==> config.mk <==
export PLATFORM = ihp-sg13g2
export DESIGN_NAME = tlights_junction
export DESIGN_NICKNAME = d
export VERILOG_FILES = /design/src/rtl/tlights_pkg.sv /design/src/rtl/tlights_dwell_timer.sv /design/src/rtl/tlights_junction.sv
export SDC_FILE = /design/constraint.sdc
export NUM_CORES = 1
export LEC_CHECK = 0
export CORE_MARGIN = 35
export CORE_UTILIZATION = 50
export CTS_CLUSTER_SIZE = 7
export DETAILED_ROUTE_END_ITERATION = 10
export DONT_BUFFER_PORTS = 1
export MAX_ROUTING_LAYER = Metal4
export PLACE_DENSITY = 0.67
export SLEW_MARGIN = 40
export SYNTH_ARGS = -nofsm -noshare
export SYNTH_HDL_FRONTEND = slang
export SYNTH_SLANG_ARGS = --single-unit
export TNS_END_PERCENT = 20
==> constraint.sdc <==
create_clock -name clk -period 3.04 [get_ports clk]
set_input_delay 0.152 -clock clk [delete_from_list [all_inputs] [get_ports clk]]
set_output_delay 0.152 -clock clk [all_outputs]
set_load 0.005 [all_outputs]
==> src/rtl/tlights_pkg.sv <==
// Shared light encodings and junction phase codes, used by the junction sequencer
// and by the per-head light logic.
package tlights_pkg;

    typedef logic [2:0] rag_t;  // {red, amber, green}

    localparam rag_t RED      = 3'b100;
    localparam rag_t REDAMBER = 3'b110;
    localparam rag_t GREEN    = 3'b001;
    localparam rag_t AMBER    = 3'b010;

    typedef enum logic [3:0] {
        PH_MG   = 4'd0,
        PH_MA   = 4'd1,
        PH_AR1  = 4'd2,
        PH_WALK = 4'd3,
        PH_SRA  = 4'd4,
        PH_SG   = 4'd5,
        PH_SA   = 4'd6,
        PH_AR2  = 4'd7,
        PH_MRA  = 4'd8
    } phase_t;

    // Unknown phase codes fall to red so a corrupted phase never shows a conflict.
    function automatic rag_t main_rag(input phase_t p);
        main_rag = RED;
        case (p)
            PH_MG:   main_rag = GREEN;
            PH_MA:   main_rag = AMBER;
            PH_MRA:  main_rag = REDAMBER;
            default: main_rag = RED;
        endcase
    endfunction

    function automatic rag_t side_rag(input phase_t p);
        side_rag = RED;
        case (p)
            PH_SRA:  side_rag = REDAMBER;
            PH_SG:   side_rag = GREEN;
            PH_SA:   side_rag = AMBER;
            default: side_rag = RED;
        endcase
    endfunction

endpackage

==> src/rtl/tlights_dwell_timer.sv <==
// Phase dwell down-counter: loads on strobe, counts down to zero and parks there.
module tlights_dwell_timer #(
    parameter int               CNT_W   = 8,
    parameter logic [CNT_W-1:0] RST_VAL = '0
) (
    input  logic             clk,
    input  logic             rst_n,
    input  logic             load,
    input  logic [CNT_W-1:0] load_val,
    output logic             zero
);

    logic [CNT_W-1:0] cnt;

    always_ff @(posedge clk or negedge rst_n) begin
        if (!rst_n) begin
            cnt <= RST_VAL;
        end else if (load) begin
            cnt <= load_val;
        end else if (cnt != '0) begin
            cnt <= cnt - CNT_W'(1);
        end
    end

    assign zero = (cnt == '0);

endmodule

==> src/rtl/tlights_junction.sv <==
// Two-road junction sequencer: main road rests on green, side phase on latched request.
// Optional pedestrian all-red walk phase is built when TLJ_PED_EN is defined.
module tlights_junction #(
    parameter int T_MAIN_MIN   = 8,
    parameter int T_SIDE_GREEN = 6,
    parameter int T_AMBER      = 3,
    parameter int T_REDAMBER   = 2,
    parameter int T_ALLRED     = 1,
    parameter int T_WALK       = 5,
    parameter int CNT_W        = 8
) (
    input  logic       clk,
    input  logic       rst_n,
    input  logic       side_req,
    input  logic       ped_btn,
    output logic [2:0] rag_main,
    output logic [2:0] rag_side,
    output logic       walk,
    output logic       ped_wait,
    output logic [3:0] phase
);
    import tlights_pkg::*;

    phase_t           state, state_nxt;
    logic             side_lat, side_lat_nxt;
    logic             ped_lat;
    logic             tmr_load, tmr_zero;
    logic [CNT_W-1:0] tmr_val;

    // Timer reload value is one less than the dwell, so a state lasts exactly T cycles.
    function automatic logic [CNT_W-1:0] dwell(input phase_t p);
        case (p)
            PH_MG:          dwell = CNT_W'(T_MAIN_MIN - 1);
            PH_MA, PH_SA:   dwell = CNT_W'(T_AMBER - 1);
            PH_SRA, PH_MRA: dwell = CNT_W'(T_REDAMBER - 1);
            PH_SG:          dwell = CNT_W'(T_SIDE_GREEN - 1);
            PH_WALK:        dwell = CNT_W'(T_WALK - 1);
            default:        dwell = CNT_W'(T_ALLRED - 1);
        endcase
    endfunction

    always_comb begin
        state_nxt = state;
        case (state)
            PH_MG:   if (tmr_zero && (side_lat || ped_lat)) state_nxt = PH_MA;
            PH_MA:   if (tmr_zero) state_nxt = PH_AR1;
            PH_AR1:  if (tmr_zero) state_nxt = ped_lat ? PH_WALK : PH_SRA;
            PH_WALK: if (tmr_zero) state_nxt = side_lat ? PH_SRA : PH_MRA;
            PH_SRA:  if (tmr_zero) state_nxt = PH_SG;
            PH_SG:   if (tmr_zero) state_nxt = PH_SA;
            PH_SA:   if (tmr_zero) state_nxt = PH_AR2;
            PH_AR2:  if (tmr_zero) state_nxt = PH_MRA;
            PH_MRA:  if (tmr_zero) state_nxt = PH_MG;
            default: state_nxt = PH_AR2;
        endcase
        tmr_load = (state_nxt != state);
        tmr_val  = dwell(state_nxt);
        // Entering SRA serves the request; clearing beats a same-cycle new request.
        side_lat_nxt = side_lat | side_req;
        if (state_nxt == PH_SRA && state != PH_SRA) side_lat_nxt = 1'b0;
    end

    always_ff @(posedge clk or negedge rst_n) begin
        if (!rst_n) begin
            state    <= PH_AR2;
            rag_main <= RED;
            rag_side <= RED;
            side_lat <= 1'b0;
        end else begin
            state    <= state_nxt;
            rag_main <= main_rag(state_nxt);
            rag_side <= side_rag(state_nxt);
            side_lat <= side_lat_nxt;
        end
    end

`ifdef TLJ_PED_EN
    always_ff @(posedge clk or negedge rst_n) begin
        if (!rst_n) begin
            ped_lat <= 1'b0;
            walk    <= 1'b0;
        end else begin
            if (state_nxt == PH_WALK && state != PH_WALK) ped_lat <= 1'b0;
            else if (ped_btn) ped_lat <= 1'b1;
            walk <= (state_nxt == PH_WALK);
        end
    end
`else
    logic unused_ped_btn;
    assign unused_ped_btn = ped_btn;
    assign ped_lat        = 1'b0;
    assign walk           = 1'b0;
`endif

    assign ped_wait = ped_lat;
    assign phase    = state;

    tlights_dwell_timer #(
        .CNT_W  (CNT_W),
        .RST_VAL(CNT_W'(T_ALLRED - 1))
    ) u_dwell_timer (
        .clk     (clk),
        .rst_n   (rst_n),
        .load    (tmr_load),
        .load_val(tmr_val),
        .zero    (tmr_zero)
    );

endmodule

==> results of run 1 <==
## layout by cell type (no fill, tap or decap), types with 2 or more instances in the layout
cell type | netlist | layout
sg13g2_nand2b_1 | 2 | 2
sg13g2_nor3_1 | 2 | 2
sg13g2_xnor2_1 | 2 | 2
sg13g2_nand3_1 | 3 | 3
sg13g2_nand2_2 | 2 | 2
sg13g2_tielo | 1 | 2
sg13g2_nor2_1 | 13 | 13
sg13g2_and2_1 | 3 | 3
sg13g2_nor4_2 | 2 | 2
sg13g2_inv_1 | 7 | 8
sg13g2_nand2_1 | 10 | 10
sg13g2_a21o_1 | 6 | 6
sg13g2_buf_1 | 7 | 6
sg13g2_o21ai_1 | 16 | 16
sg13g2_a21oi_1 | 9 | 9
sg13g2_nor4_1 | 4 | 4
sg13g2_a22oi_1 | 2 | 2
sg13g2_dfrbpq_1 | 19 | 19
sg13g2_a21oi_2 | 2 | 2
sg13g2_buf_2 | 1 | 5
## synthesized netlist by cell type, drive strengths merged
| master | number |
|---|---|
| o21ai | 16 |
| and3 | 1 |
| xnor2 | 2 |
| and2 | 3 |
| nor4 | 6 |
| a22oi | 2 |
| tielo | 1 |
| a21o | 6 |
| buf | 10 |
| nand2b | 2 |
| mux2 | 1 |
| or4 | 2 |
| inv | 7 |
| nor3 | 2 |
| or3 | 2 |
| nand2 | 12 |
| nor2 | 13 |
| a21oi | 11 |
| and4 | 1 |
| dfrbpq | 19 |
| nand3 | 3 |
| xor2 | 1 |
## registers in the layout (all words and copies together) (netlist names)
name and cells:
rag_side 3, side_lat 1, u_dwell_timer.cnt 8, rag_main 3, phase 4
## final cells by class
| class | count | area (µm²) |
|---|---|---|
| tie | 2 | 14.52 |
| inverter | 7 | 38.10 |
| clock inverter | 1 | 5.443 |
| multi-input combinational | 86 | 867.3 |
| fill | 204 | 1566 |
| timing repair buffer | 6 | 43.55 |
| sequential | 19 | 930.8 |
| clock buffer | 5 | 45.36 |
## where the power goes
part           internal (mW)  switching, mW  total [mW]
sequential             0.444         0.0459       0.490
combinational          0.139          0.191       0.331
clock                 0.0337         0.0509      0.0846
## through the flow
step                      util [%]  total power [mW]
after global placement       53.95            0.8211
after CTS                    55.40            0.9143
after detailed placement     53.95            0.8327
final                        55.40            0.9055
after global routing         55.40            0.9643
after floorplan                  -            0.7729
## cells by family after synthesis
family,after synthesis,synth area share [%]
buffers and inverters,17,7.010
AND/OR/NAND/NOR,47,23.27
flip-flops,19,47.95
XOR/XNOR,3,2.243
other,1,0.3738
AO/OA/AOI/OAI,35,18.22
multiplexers,1,0.9346
## worst paths after layout
path                                             startpoint                          endpoint  depth (start not counted)
max                        u_dwell_timer.cnt[4]$_DFFE_PN0P_  u_dwell_timer.cnt[1]$_DFFE_PN0P_                          5
min                                                   rst_n                phase[0]$_DFF_PN1_                          0
max reg2reg                u_dwell_timer.cnt[4]$_DFFE_PN0P_  u_dwell_timer.cnt[1]$_DFFE_PN0P_                          5
min reg2reg                u_dwell_timer.cnt[7]$_DFFE_PN0P_  u_dwell_timer.cnt[7]$_DFFE_PN0P_                          2
max in group asynchronous                             rst_n             rag_main[1]$_DFF_PN0_                          0
min in group clk                                   side_req                side_lat$_DFF_PN0_                          2
## routing by layer
metal / GRT usage [%] / share of wire [%]
Metal5: - / 0
Metal4: 0 / 0.57
Metal3: 4.711 / 49
Metal2: 5.390 / 50
## worst register-to-register path: cells and delay by family, from the launching register on
kind / cells / stage delay [ns]
and+or+nand+nor: 2 / 0.55
AOI/OAI and AO/OA: 2 / 0.24
DFF: 1 / 0.23
muxes: 1 / 0.19
==> metrics.txt, run 1 <==
# TYPE chip_impl_metric gauge
chip_impl_info{name="status",value="finished, final reports clean"} 1
chip_impl_info{name="worstSetupEndpointType",value="register"} 1
chip_impl_metric{name="postRouteAntennaNets",unit=""} 0
chip_impl_metric{name="wl_per_cell",unit="µm"} 25.02
chip_impl_metric{name="worst_max_slew_margin_expressed_relative_to_the_limit",unit="%"} 88.90
chip_impl_info{name="worst_path_most_repeated_cell",value="sg13g2_a21oi_2"} 1
chip_impl_metric{name="place_inst",unit=""} 120
chip_impl_metric{name="synth.distinct_cells",unit=""} 30
chip_impl_metric{name="max-cap-violations",unit=""} 0
chip_impl_info{name="slowest_cell_on_the_critical_path",value="sg13g2_nor4_2"} 1
chip_impl_metric{name="setup_viol",unit=""} 0
chip_impl_metric{name="synth_top_cell_area_share",unit="%"} 47.95
chip_impl_metric{name="nNetsFinal",unit=""} 131
chip_impl_metric{name="initial_antenna_violation_count",unit=""} 0
chip_impl_info{name="crit_family",value="simple AND/OR/NAND/NOR gates"} 1
chip_impl_metric{name="fp.dieH",unit="µm"} 132.3
chip_impl_metric{name="die-width",unit="µm"} 132.3
chip_impl_metric{name="dieArea",unit="mm²"} 0.01751
chip_impl_metric{name="timing.final.max_slew_violations",unit=""} 0
chip_impl_metric{name="fanout_violations",unit=""} 0
chip_impl_metric{name="antenna_cells",unit=""} 0
chip_impl_metric{name="cts_resized",unit=""} 0
chip_impl_metric{name="finalCritPeriodShare",unit="%"} 43.48
chip_impl_metric{name="p_per_area",unit="mW/mm²"} 465.6
chip_impl_info{name="critical_path_source_type",value="register"} 1
chip_impl_metric{name="cts_sinks",unit=""} 19
chip_impl_info{name="clk_root_buffer_cell",value="sg13g2_buf_2"} 1
chip_impl_metric{name="clk_pin_slew_worst_paths",unit="ns"} 0.06
chip_impl_metric{name="grt_pass1_vias",unit=""} 825
chip_impl_metric{name="timing.final.ws_setup",unit="ns"} 1.718
chip_impl_metric{name="number_of_buffers_inserted_during_clock_tree_synthesis",unit=""} 5
chip_impl_metric{name="first_pass_iters",unit=""} 4
chip_impl_metric{name="finalWorstPathRequiredPeriod",unit="ns"} 1.322
chip_impl_metric{name="pre_cts_worst_setup_slack",unit="ns"} 1.725
chip_impl_info{name="timing.setup.critical_path_class",value="register to register"} 1
chip_impl_metric{name="placementRows",unit=""} 15
chip_impl_metric{name="all_layer_gr_usage",unit="%"} 3.473
chip_impl_metric{name="io_pins",unit=""} 16
chip_impl_metric{name="drc_errors",unit=""} 0
chip_impl_metric{name="timing_hold_violations_final",unit=""} 0
chip_impl_metric{name="avgSynthCellArea",unit="µm²"} 15.78
chip_impl_info{name="synth.area.top_cells",value="sg13g2_dfrbpq_1, sg13g2_o21ai_1, sg13g2_nor2_1"} 1
chip_impl_metric{name="finalNonFillerCells",unit=""} 126
chip_impl_metric{name="grt_pass1_wl",unit="µm"} 5040
chip_impl_metric{name="netlist_instances",unit=""} 123
chip_impl_metric{name="crit_path_max_fanout",unit=""} 8
chip_impl_metric{name="path_buf_inv",unit=""} 0
chip_impl_metric{name="ys_warn_count",unit=""} 1
chip_impl_metric{name="metal3RoutedLength",unit="µm"} 1550
chip_impl_metric{name="initial_core_util",unit="%"} 55.30
chip_impl_metric{name="vias",unit=""} 796
chip_impl_metric{name="cts_hold_repair.buffers",unit=""} 0
chip_impl_metric{name="cellLeakagePower",unit="nW"} 103.3
chip_impl_metric{name="drive_above_1_share",unit="%"} 10.32
chip_impl_info{name="ordered_list_of_cells_on_the_worst_path",value="nor4_2 > and2_1 > a21oi_2 > a21oi_2 > mux2_1"} 1
chip_impl_metric{name="tapCellCount",unit=""} 0
chip_impl_metric{name="tightest_slew",unit="ns"} 0.2783
chip_impl_metric{name="worst_skew_pair.late_latency",unit="ns"} 0.19
chip_impl_metric{name="worst-r2r-setup-slack",unit="ns"} 1.72
chip_impl_metric{name="portBuffers",unit=""} 0
chip_impl_metric{name="mappedNetlistArea",unit="mm²"} 0.001941
chip_impl_metric{name="placed_cell_areas",unit="mm²"} 0.001894
chip_impl_metric{name="cts_max_path_buffers",unit=""} 2
chip_impl_metric{name="cts_htree_levels",unit=""} 2
chip_impl_info{name="min_path_type",value="primary input to asynchronous set/reset pin"} 1
chip_impl_metric{name="vdd.ir_drop.worst",unit="µV"} 2981
chip_impl_metric{name="detail_route.iter0.violations",unit=""} 51
chip_impl_info{name="synth_area_leader_cell",value="sg13g2_dfrbpq_1"} 1
chip_impl_metric{name="metal2Wirelength",unit="µm"} 1584
chip_impl_metric{name="route.metal4.wl",unit="µm"} 18
chip_impl_metric{name="tns",unit="ns"} 0
chip_impl_metric{name="drt_wl_total",unit="µm"} 3153
chip_impl_info{name="cts_tree",value="done"} 1
chip_impl_metric{name="detailed_place_hpwl",unit="µm"} 2408
chip_impl_metric{name="cp_data_arrival_time",unit="ns"} 1.40
chip_impl_metric{name="gp_congestion",unit=""} 0.5837
chip_impl_metric{name="critical_path_required",unit="ns"} 3.12
chip_impl_metric{name="area_growth",unit="%"} 0.1871
chip_impl_metric{name="critPathMaxStageDelay",unit="ns"} 0.29
chip_impl_metric{name="post_cts_repair_setup_buffers",unit=""} 0
chip_impl_metric{name="achievable-frequency",unit="GHz"} 0.7565
chip_impl_metric{name="hold_ws",unit="ns"} 0.05865
chip_impl_metric{name="design_area",unit="mm²"} 0.001945
chip_impl_metric{name="timing.clock.skew",unit="ns"} 0.008399
chip_impl_metric{name="grt_start_max_net_pins",unit=""} 20
chip_impl_metric{name="viasPerCell",unit=""} 6.317
chip_impl_metric{name="synth-seq-area-share",unit="%"} 47.95
chip_impl_metric{name="core-area",unit="mm²"} 0.003511
chip_impl_info{name="rsz0062_at_grt",value="no"} 1
chip_impl_metric{name="overflow",unit=""} 0
chip_impl_metric{name="synth.ff_latch_count",unit=""} 19
(Power assumes the default switching activity.)
==> inputs of run 2 (changes only) <==
- ABC_AREA: unset -> 1
- PLACE_DENSITY: 0.67 -> 0.7
- clock period: 3.04 -> 1.05 ns (I/O delays scaled with it)
==> metrics.txt, run 2 <==
# TYPE chip_impl_metric gauge
chip_impl_info{name="ys.flop_type",value="sg13g2_dfrbpq_1"} 1
chip_impl_metric{name="drc_errors",unit=""} 0
chip_impl_metric{name="power.share.switching",unit="%"} 36.53
chip_impl_metric{name="multi_input_area",unit="µm²"} 956.2
chip_impl_metric{name="drive_above_1_share",unit="%"} 26.22
chip_impl_metric{name="grt_pass1_vias",unit=""} 1137
chip_impl_metric{name="crit_path_max_fanout",unit=""} 7
chip_impl_metric{name="num-fill-cells",unit=""} 165
chip_impl_info{name="max_flop_register",value="u_dwell_timer.cnt"} 1
chip_impl_metric{name="tightest_slew",unit="ns"} 0.2284
chip_impl_metric{name="design_area",unit="mm²"} 0.002711
chip_impl_metric{name="fp.dieH",unit="µm"} 132.7
chip_impl_metric{name="ys_warn_count",unit=""} 1
chip_impl_metric{name="synth_top_cell_area_share",unit="%"} 47.28
chip_impl_info{name="min_path_type",value="primary input to register"} 1
chip_impl_metric{name="synth.ff_latch_count",unit=""} 19
chip_impl_metric{name="cellLeakagePower",unit="nW"} 67.12
chip_impl_info{name="synth.area.top_cells",value="sg13g2_dfrbpq_1, sg13g2_nand2_1, sg13g2_nand2_2"} 1
chip_impl_info{name="layout_common_cells",value="sg13g2_buf_1, sg13g2_inv_1, sg13g2_nand2_1"} 1
chip_impl_metric{name="vdd.ir_drop.worst",unit="µV"} 14820
chip_impl_metric{name="viasPerCell",unit=""} 5.049
chip_impl_metric{name="number_of_buffers_inserted_during_clock_tree_synthesis",unit=""} 5
chip_impl_metric{name="timing.final.ws_setup",unit="ns"} -0.4067
chip_impl_metric{name="antenna_cells",unit=""} 0
chip_impl_metric{name="netlist_instances",unit=""} 142
chip_impl_metric{name="drt_wl_total",unit="µm"} 4176
chip_impl_metric{name="power_frac_comb",unit="%"} 56.7
chip_impl_metric{name="placementRows",unit=""} 15
chip_impl_metric{name="p_switching",unit="mW"} 1.446
chip_impl_metric{name="timing.final.max_slew_violations",unit=""} 0
chip_impl_metric{name="grt_start_max_net_pins",unit=""} 20
chip_impl_metric{name="postRouteAntennaNets",unit=""} 0
chip_impl_metric{name="timing_hold_violations_final",unit=""} 0
chip_impl_info{name="critical_path_source_type",value="register"} 1
chip_impl_metric{name="final-seq-area",unit="µm²"} 936.2
chip_impl_metric{name="all_layer_gr_usage",unit="%"} 4.388
chip_impl_info{name="clk_root_buffer_cell",value="sg13g2_buf_2"} 1
chip_impl_metric{name="detail_route.iter0.violations",unit=""} 33
chip_impl_metric{name="critical_path_required",unit="ns"} 1.11
chip_impl_info{name="holdCritStartpoint",value="side_req"} 1
chip_impl_metric{name="cp_data_arrival_time",unit="ns"} 1.52
chip_impl_metric{name="fin_util",unit="%"} 76.62
chip_impl_metric{name="internal_power_consumption",unit="mW"} 2.511
chip_impl_metric{name="vias",unit=""} 1136
chip_impl_metric{name="tapCellCount",unit=""} 0
chip_impl_metric{name="fanout_violations",unit=""} 0
chip_impl_metric{name="synth-seq-area-share",unit="%"} 47.28
chip_impl_info{name="violated_checks",value="setup timing"} 1
chip_impl_metric{name="portBuffers",unit=""} 0
chip_impl_metric{name="wl_per_cell",unit="µm"} 18.56
chip_impl_info{name="worstReg2RegStart",value="u_dwell_timer.cnt[3]$_DFFE_PN0P_"} 1
chip_impl_metric{name="mappedNetlistArea",unit="mm²"} 0.001969
chip_impl_metric{name="overflow",unit=""} 0
chip_impl_info{name="status",value="finished with violations"} 1
chip_impl_metric{name="nNetsFinal",unit=""} 230
chip_impl_metric{name="worst_skew_pair.late_latency",unit="ns"} 0.18
chip_impl_metric{name="avgSynthCellArea",unit="µm²"} 13.86
chip_impl_metric{name="initial_antenna_violation_count",unit=""} 0
chip_impl_metric{name="worst_max_slew_margin_expressed_relative_to_the_limit",unit="%"} 90.89
chip_impl_metric{name="max-cap-violations",unit=""} 0
chip_impl_metric{name="finalCritPeriodShare",unit="%"} 138.7
chip_impl_info{name="final_common_cell",value="sg13g2_buf_1"} 1
chip_impl_metric{name="core-area",unit="mm²"} 0.003538
chip_impl_info{name="synth_area_leader_cell",value="sg13g2_dfrbpq_1"} 1
chip_impl_metric{name="first_pass_iters",unit=""} 4
chip_impl_metric{name="achievable-frequency",unit="GHz"} 0.6865
chip_impl_metric{name="grt_util_metal3",unit="%"} 5.417
chip_impl_metric{name="placed_cell_areas",unit="mm²"} 0.002448
chip_impl_metric{name="io_pins",unit=""} 16
chip_impl_metric{name="power.clock.fraction",unit="%"} 6.0
chip_impl_metric{name="worst-r2r-setup-slack",unit="ns"} -0.41
chip_impl_metric{name="finalWorstPathRequiredPeriod",unit="ns"} 1.457
chip_impl_metric{name="area_growth",unit="%"} 37.70
chip_impl_metric{name="seq_power_share",unit="%"} 37.3
chip_impl_info{name="worstSetupEndpointType",value="register"} 1
chip_impl_metric{name="synth.distinct_cells",unit=""} 22
chip_impl_info{name="timing.setup.critical_path_class",value="register to register"} 1
chip_impl_metric{name="grt_pass1_wl",unit="µm"} 6444
chip_impl_info{name="synth_most_common_cell",value="sg13g2_nand2_1"} 1
chip_impl_info{name="rsz0062_at_grt",value="yes"} 1
chip_impl_metric{name="detailed_place_hpwl",unit="µm"} 3156
chip_impl_metric{name="setup_viol",unit=""} 18
chip_impl_metric{name="timing.clock.skew",unit="ns"} 0.004673
chip_impl_metric{name="clk_pin_slew_worst_paths",unit="ns"} 0.05
chip_impl_metric{name="die-width",unit="µm"} 132.7
chip_impl_metric{name="pre_cts_worst_setup_slack",unit="ns"} -0.3435
chip_impl_metric{name="cts_sinks",unit=""} 19
chip_impl_metric{name="largest_register_ffs",unit=""} 8
chip_impl_metric{name="cts_htree_levels",unit=""} 2
chip_impl_info{name="cp_launch_point",value="u_dwell_timer.cnt[3]$_DFFE_PN0P_"} 1
chip_impl_metric{name="initial_core_util",unit="%"} 55.64
chip_impl_metric{name="gp_congestion",unit=""} 0.6167
chip_impl_metric{name="p_per_area",unit="mW/mm²"} 1460
chip_impl_info{name="cts_tree",value="done"} 1
chip_impl_metric{name="dieArea",unit="mm²"} 0.01762
chip_impl_info{name="yosys-top-cells-count",value="sg13g2_nand2_1, sg13g2_inv_1, sg13g2_dfrbpq_1"} 1
chip_impl_metric{name="grt_use_metal4",unit="%"} 0.2016
chip_impl_metric{name="grtUsagemetal2",unit="%"} 7.281
chip_impl_metric{name="cts_max_path_buffers",unit=""} 2
chip_impl_info{name="globalRoute.busiestLayer",value="Metal2"} 1
## run 2: what timing repair did
action | 4_1_cts | 5_1_grt
endpoints found under the setup margin | 18 | 18
hold endpoints to repair | 20 | 0
setup buffers | 6 | 2
pin swaps | 8 | 3
hold buffers | 2 | 0
gates resized for setup | 19 | 6
## run 2: power groups by stage
stage / logic, mW / registers, mW / clock network [mW]
after floorplan: 1.09 / 1.48 / 0
after global placement: 1.80 / 1.48 / 0
after detailed placement: 1.87 / 1.48 / 0
after CTS: 2.09 / 1.47 / 0.246
after global routing: 2.46 / 1.49 / 0.270
final: 2.24 / 1.47 / 0.239
## run 2: layout make-up
type | instances | area share, %
inverter | 22 | 4.552
timing repair buffer | 79 | 23.23
sequential | 19 | 34.54
clock buffer | 5 | 1.673
multi-input combinational | 97 | 35.27
clock inverter | 1 | 0.2008
tie | 2 | 0.5355
## run 2: worst max-delay path, stage by stage (launching register included)
cell,delay [ns]
sg13g2_dfrbpq_1,0.19
sg13g2_nor2_2,0.06
sg13g2_nand2b_1,0.09
sg13g2_nor2_2,0.06
sg13g2_nand3_1,0.11
sg13g2_buf_4,0.13
sg13g2_buf_2,0.08
sg13g2_nand2_2,0.03
sg13g2_nand2_2,0.07
sg13g2_nand3_1,0.07
sg13g2_nor2b_2,0.13
sg13g2_nand2_2,0.12
sg13g2_buf_2,0.12
sg13g2_nor3_2,0.06
## run 2: path summary, 6_finish.rpt
| kind | end | cells after the start |
|---|---|---|
| setup / recovery | u_dwell_timer.cnt[7]$_DFFE_PN0P_ | 13 |
| max in group asynchronous | rag_side[2]$_DFF_PN1_ | 3 |
| hold / removal | side_lat$_DFF_PN0_ | 3 |
| hold reg to reg | side_lat$_DFF_PN0_ | 2 |
| min in group asynchronous | phase[2]$_DFF_PN1_ | 2 |
| setup reg to reg | u_dwell_timer.cnt[7]$_DFFE_PN0P_ | 13 |
## run 2: kinds of logic (layout without fill, tap and decap cells)
| kind of cell | count (synthesis) | after routing | synth area share (%) |
|---|---|---|---|
| buf+inv | 25 | 107 | 7.650 |
| flops | 19 | 19 | 47.28 |
| other cells | 1 | 2 | 0.3687 |
| simple gates | 84 | 84 | 37.60 |
| compound gates | 10 | 10 | 4.885 |
| xor+xnor | 3 | 3 | 2.212 |
## run 2: through the flow
stage	setup TNS, ns	total power, mW	cells	hold slack [ns]
6_report	-5.503	3.957	225	0.3363
4_1_cts	-4.636	3.811	220	0.3328
5_1_grt	-7.154	4.227	225	0.3385
3_5_place_dp	-3.924	3.354	206	0.1617
2_1_floorplan	-1.895	2.576	143	0.1495
3_3_place_gp	-3.135	3.284	206	0.1614
## run 2: per-layer routing
metal,routed length [µm],share of wire [%],vias up
Metal1,-,-,614
Metal2,2148,51,490
Metal3,1835,44,32
Metal4,193,4.6,0
Metal5,0,0,-
==> inputs of run 3 (changes only) <==
- ABC_AREA: 1 -> unset
==> metrics.txt, run 3 (same netlist as run 1, synthesis figures left out) <==
# TYPE chip_impl_metric gauge
chip_impl_metric{name="power",unit="mW"} 3.009
chip_impl_metric{name="detailed_place_hpwl",unit="µm"} 2709
chip_impl_metric{name="drt_wl_total",unit="µm"} 3839
chip_impl_metric{name="placementRows",unit=""} 15
chip_impl_metric{name="dieArea",unit="mm²"} 0.01751
chip_impl_metric{name="cts_htree_levels",unit=""} 2
chip_impl_metric{name="hold_ws",unit="ns"} 0.2974
chip_impl_metric{name="critical_path_required",unit="ns"} 1.12
chip_impl_metric{name="p_per_area",unit="mW/mm²"} 1312
chip_impl_metric{name="finalWorstPathRequiredPeriod",unit="ns"} 1.058
chip_impl_metric{name="cp_data_arrival_time",unit="ns"} 1.13
chip_impl_metric{name="die-width",unit="µm"} 132.3
chip_impl_metric{name="portBuffers",unit=""} 0
chip_impl_metric{name="timing.final.max_slew_violations",unit=""} 0
chip_impl_info{name="final_common_cell",value="sg13g2_buf_1"} 1
chip_impl_metric{name="tapCellCount",unit=""} 0
chip_impl_metric{name="setup_viol",unit=""} 3
chip_impl_metric{name="area_growth",unit="%"} 18.13
chip_impl_info{name="layout_common_cells",value="sg13g2_buf_1, sg13g2_o21ai_1, sg13g2_dfrbpq_1"} 1
chip_impl_metric{name="antenna_cells",unit=""} 0
chip_impl_metric{name="power.share.switching",unit="%"} 32.57
chip_impl_metric{name="detail_route.iter0.violations",unit=""} 32
chip_impl_metric{name="gp_congestion",unit=""} 0.5945
chip_impl_metric{name="clk_pin_slew_worst_paths",unit="ns"} 0.05
chip_impl_metric{name="first_pass_iters",unit=""} 4
chip_impl_info{name="clk_root_buffer_cell",value="sg13g2_buf_2"} 1
chip_impl_info{name="violated_checks",value="setup timing"} 1
chip_impl_metric{name="max-cap-violations",unit=""} 0
chip_impl_info{name="critical_path_source_type",value="register"} 1
chip_impl_metric{name="critPathMaxStageDelay",unit="ns"} 0.20
chip_impl_metric{name="internal_power_consumption",unit="mW"} 2.029
chip_impl_info{name="max_flop_register",value="u_dwell_timer.cnt"} 1
chip_impl_metric{name="timing.clock.skew",unit="ns"} 0.01932
chip_impl_metric{name="cts_sinks",unit=""} 19
chip_impl_metric{name="tightest_slew",unit="ns"} 0.2432
chip_impl_metric{name="finalCritPeriodShare",unit="%"} 100.7
chip_impl_metric{name="core-area",unit="mm²"} 0.003511
chip_impl_info{name="slowest_cell_on_the_critical_path",value="sg13g2_dfrbpq_2"} 1
chip_impl_metric{name="number_of_buffers_inserted_during_clock_tree_synthesis",unit=""} 5
chip_impl_metric{name="fp.dieH",unit="µm"} 132.3
chip_impl_info{name="min_path_type",value="register to register"} 1
chip_impl_metric{name="vdd.ir_drop.worst",unit="µV"} 12180
chip_impl_info{name="status",value="finished with violations"} 1
chip_impl_metric{name="pre_cts_worst_setup_slack",unit="ns"} -0.04586
chip_impl_metric{name="worst_skew_pair.late_latency",unit="ns"} 0.20
chip_impl_metric{name="timing_hold_violations_final",unit=""} 0
chip_impl_metric{name="power_frac_comb",unit="%"} 44.1
chip_impl_metric{name="crit_path_max_fanout",unit=""} 6
chip_impl_metric{name="overflow",unit=""} 0
chip_impl_metric{name="viasPerCell",unit=""} 5.863
chip_impl_metric{name="achievable-frequency",unit="GHz"} 0.9453
chip_impl_metric{name="tns",unit="ns"} -0.01807
chip_impl_metric{name="drc_errors",unit=""} 0
chip_impl_metric{name="io_pins",unit=""} 16
chip_impl_metric{name="power.clock.fraction",unit="%"} 9.6
chip_impl_metric{name="seq_power_share",unit="%"} 46.4
chip_impl_metric{name="largest_register_ffs",unit=""} 8
chip_impl_info{name="timing.setup.critical_path_class",value="register to register"} 1
chip_impl_metric{name="vias",unit=""} 944
chip_impl_metric{name="all_layer_gr_usage",unit="%"} 4.009
chip_impl_metric{name="grt_pass1_vias",unit=""} 939
chip_impl_metric{name="grt_start_max_net_pins",unit=""} 20
chip_impl_info{name="worstSetupEndpointType",value="register"} 1
chip_impl_metric{name="drive_above_1_share",unit="%"} 19.88
chip_impl_metric{name="initial_core_util",unit="%"} 55.30
chip_impl_metric{name="route.metal4.wl",unit="µm"} 49
chip_impl_metric{name="nNetsFinal",unit=""} 164
chip_impl_metric{name="fin_util",unit="%"} 65.32
chip_impl_metric{name="metal2Wirelength",unit="µm"} 1999
chip_impl_metric{name="grt_pass1_wl",unit="µm"} 5745
chip_impl_info{name="cts_tree",value="done"} 1
chip_impl_info{name="ordered_list_of_cells_on_the_worst_path",value="nor4_2 > and2_2 > buf_1 > nand3_1 > o21ai_1 > a21o_1"} 1
chip_impl_metric{name="initial_antenna_violation_count",unit=""} 0
chip_impl_metric{name="metal3RoutedLength",unit="µm"} 1790
chip_impl_metric{name="cellLeakagePower",unit="nW"} 85.62
chip_impl_metric{name="postRouteAntennaNets",unit=""} 0
chip_impl_metric{name="fanout_violations",unit=""} 0
chip_impl_metric{name="timing.final.ws_setup",unit="ns"} -0.007850
chip_impl_metric{name="cts_max_path_buffers",unit=""} 2
chip_impl_metric{name="wl_per_cell",unit="µm"} 23.84
chip_impl_info{name="rsz0062_at_grt",value="yes"} 1
chip_impl_metric{name="p_switching",unit="µW"} 980.1
chip_impl_metric{name="worst_max_slew_margin_expressed_relative_to_the_limit",unit="%"} 90.30
## run 3: worst max-delay path, delay by kind of cell, from the launching register on
family,cells,cell delay [ns]
simple gates,3,0.48
flops,1,0.20
compound gates,2,0.18
buf+inv,1,0.08
## run 3: per-layer routing
layer   track usage, %  part of all wire (%)  vias to the layer above
Metal2           6.528                    52                      419
Metal1               -                     -                      510
Metal4               0                   1.3                        0
Metal5               -                     0                        -
Metal3           5.194                    47                       15
## run 3: path summary, 6_finish.rpt
check / end / slack [ns] / from / cells past startpoint
setup / recovery: rag_main[1]$_DFF_PN0_ / -0.008 / u_dwell_timer.cnt[7]$_DFFE_PN0P_ / 6
hold / removal: u_dwell_timer.cnt[7]$_DFFE_PN0P_ / 0.30 / u_dwell_timer.cnt[7]$_DFFE_PN0P_ / 2
setup reg to reg: rag_main[1]$_DFF_PN0_ / -0.008 / u_dwell_timer.cnt[7]$_DFFE_PN0P_ / 6
hold reg to reg: u_dwell_timer.cnt[7]$_DFFE_PN0P_ / 0.30 / u_dwell_timer.cnt[7]$_DFFE_PN0P_ / 2
max in group asynchronous: rag_main[2]$_DFF_PN1_ / 0.23 / rst_n / 3
min in group asynchronous: rag_side[0]$_DFF_PN0_ / 0.49 / rst_n / 2
## run 3: repair_timing
item,CTS,global route
pin swaps,5,4
setup buffers,2,4
setup endpoints to repair,11,16
hold buffers,2,0
hold endpoints to repair,20,0
resized for setup,3,10
## run 3: layout make-up
class | instances | area, µm²
repair buffers | 39 | 344.7
tie cells | 2 | 14.52
clock inverters | 1 | 5.443
flip-flops and latches | 19 | 939.9
inverters | 7 | 38.10
multi-input cells | 86 | 890.9
fillers | 191 | 1217
clock buffers | 7 | 59.88
## run 3: through the flow
step | std cells | cell area (µm²)
2_1_floorplan | 124 | 1952
5_1_grt | 161 | 2293
4_1_cts | 154 | 2195
3_5_place_dp | 142 | 2077
3_3_place_gp | 142 | 2077
6_report | 161 | 2293
## run 3: power groups by stage
stage / logic, mW / registers (mW) / clock network (mW)
after detailed placement: 1.17 / 1.41 / 0
after global placement: 1.14 / 1.40 / 0
final: 1.33 / 1.40 / 0.288
after floorplan: 0.862 / 1.37 / 0
after global routing: 1.45 / 1.41 / 0.319
after CTS: 1.23 / 1.39 / 0.290
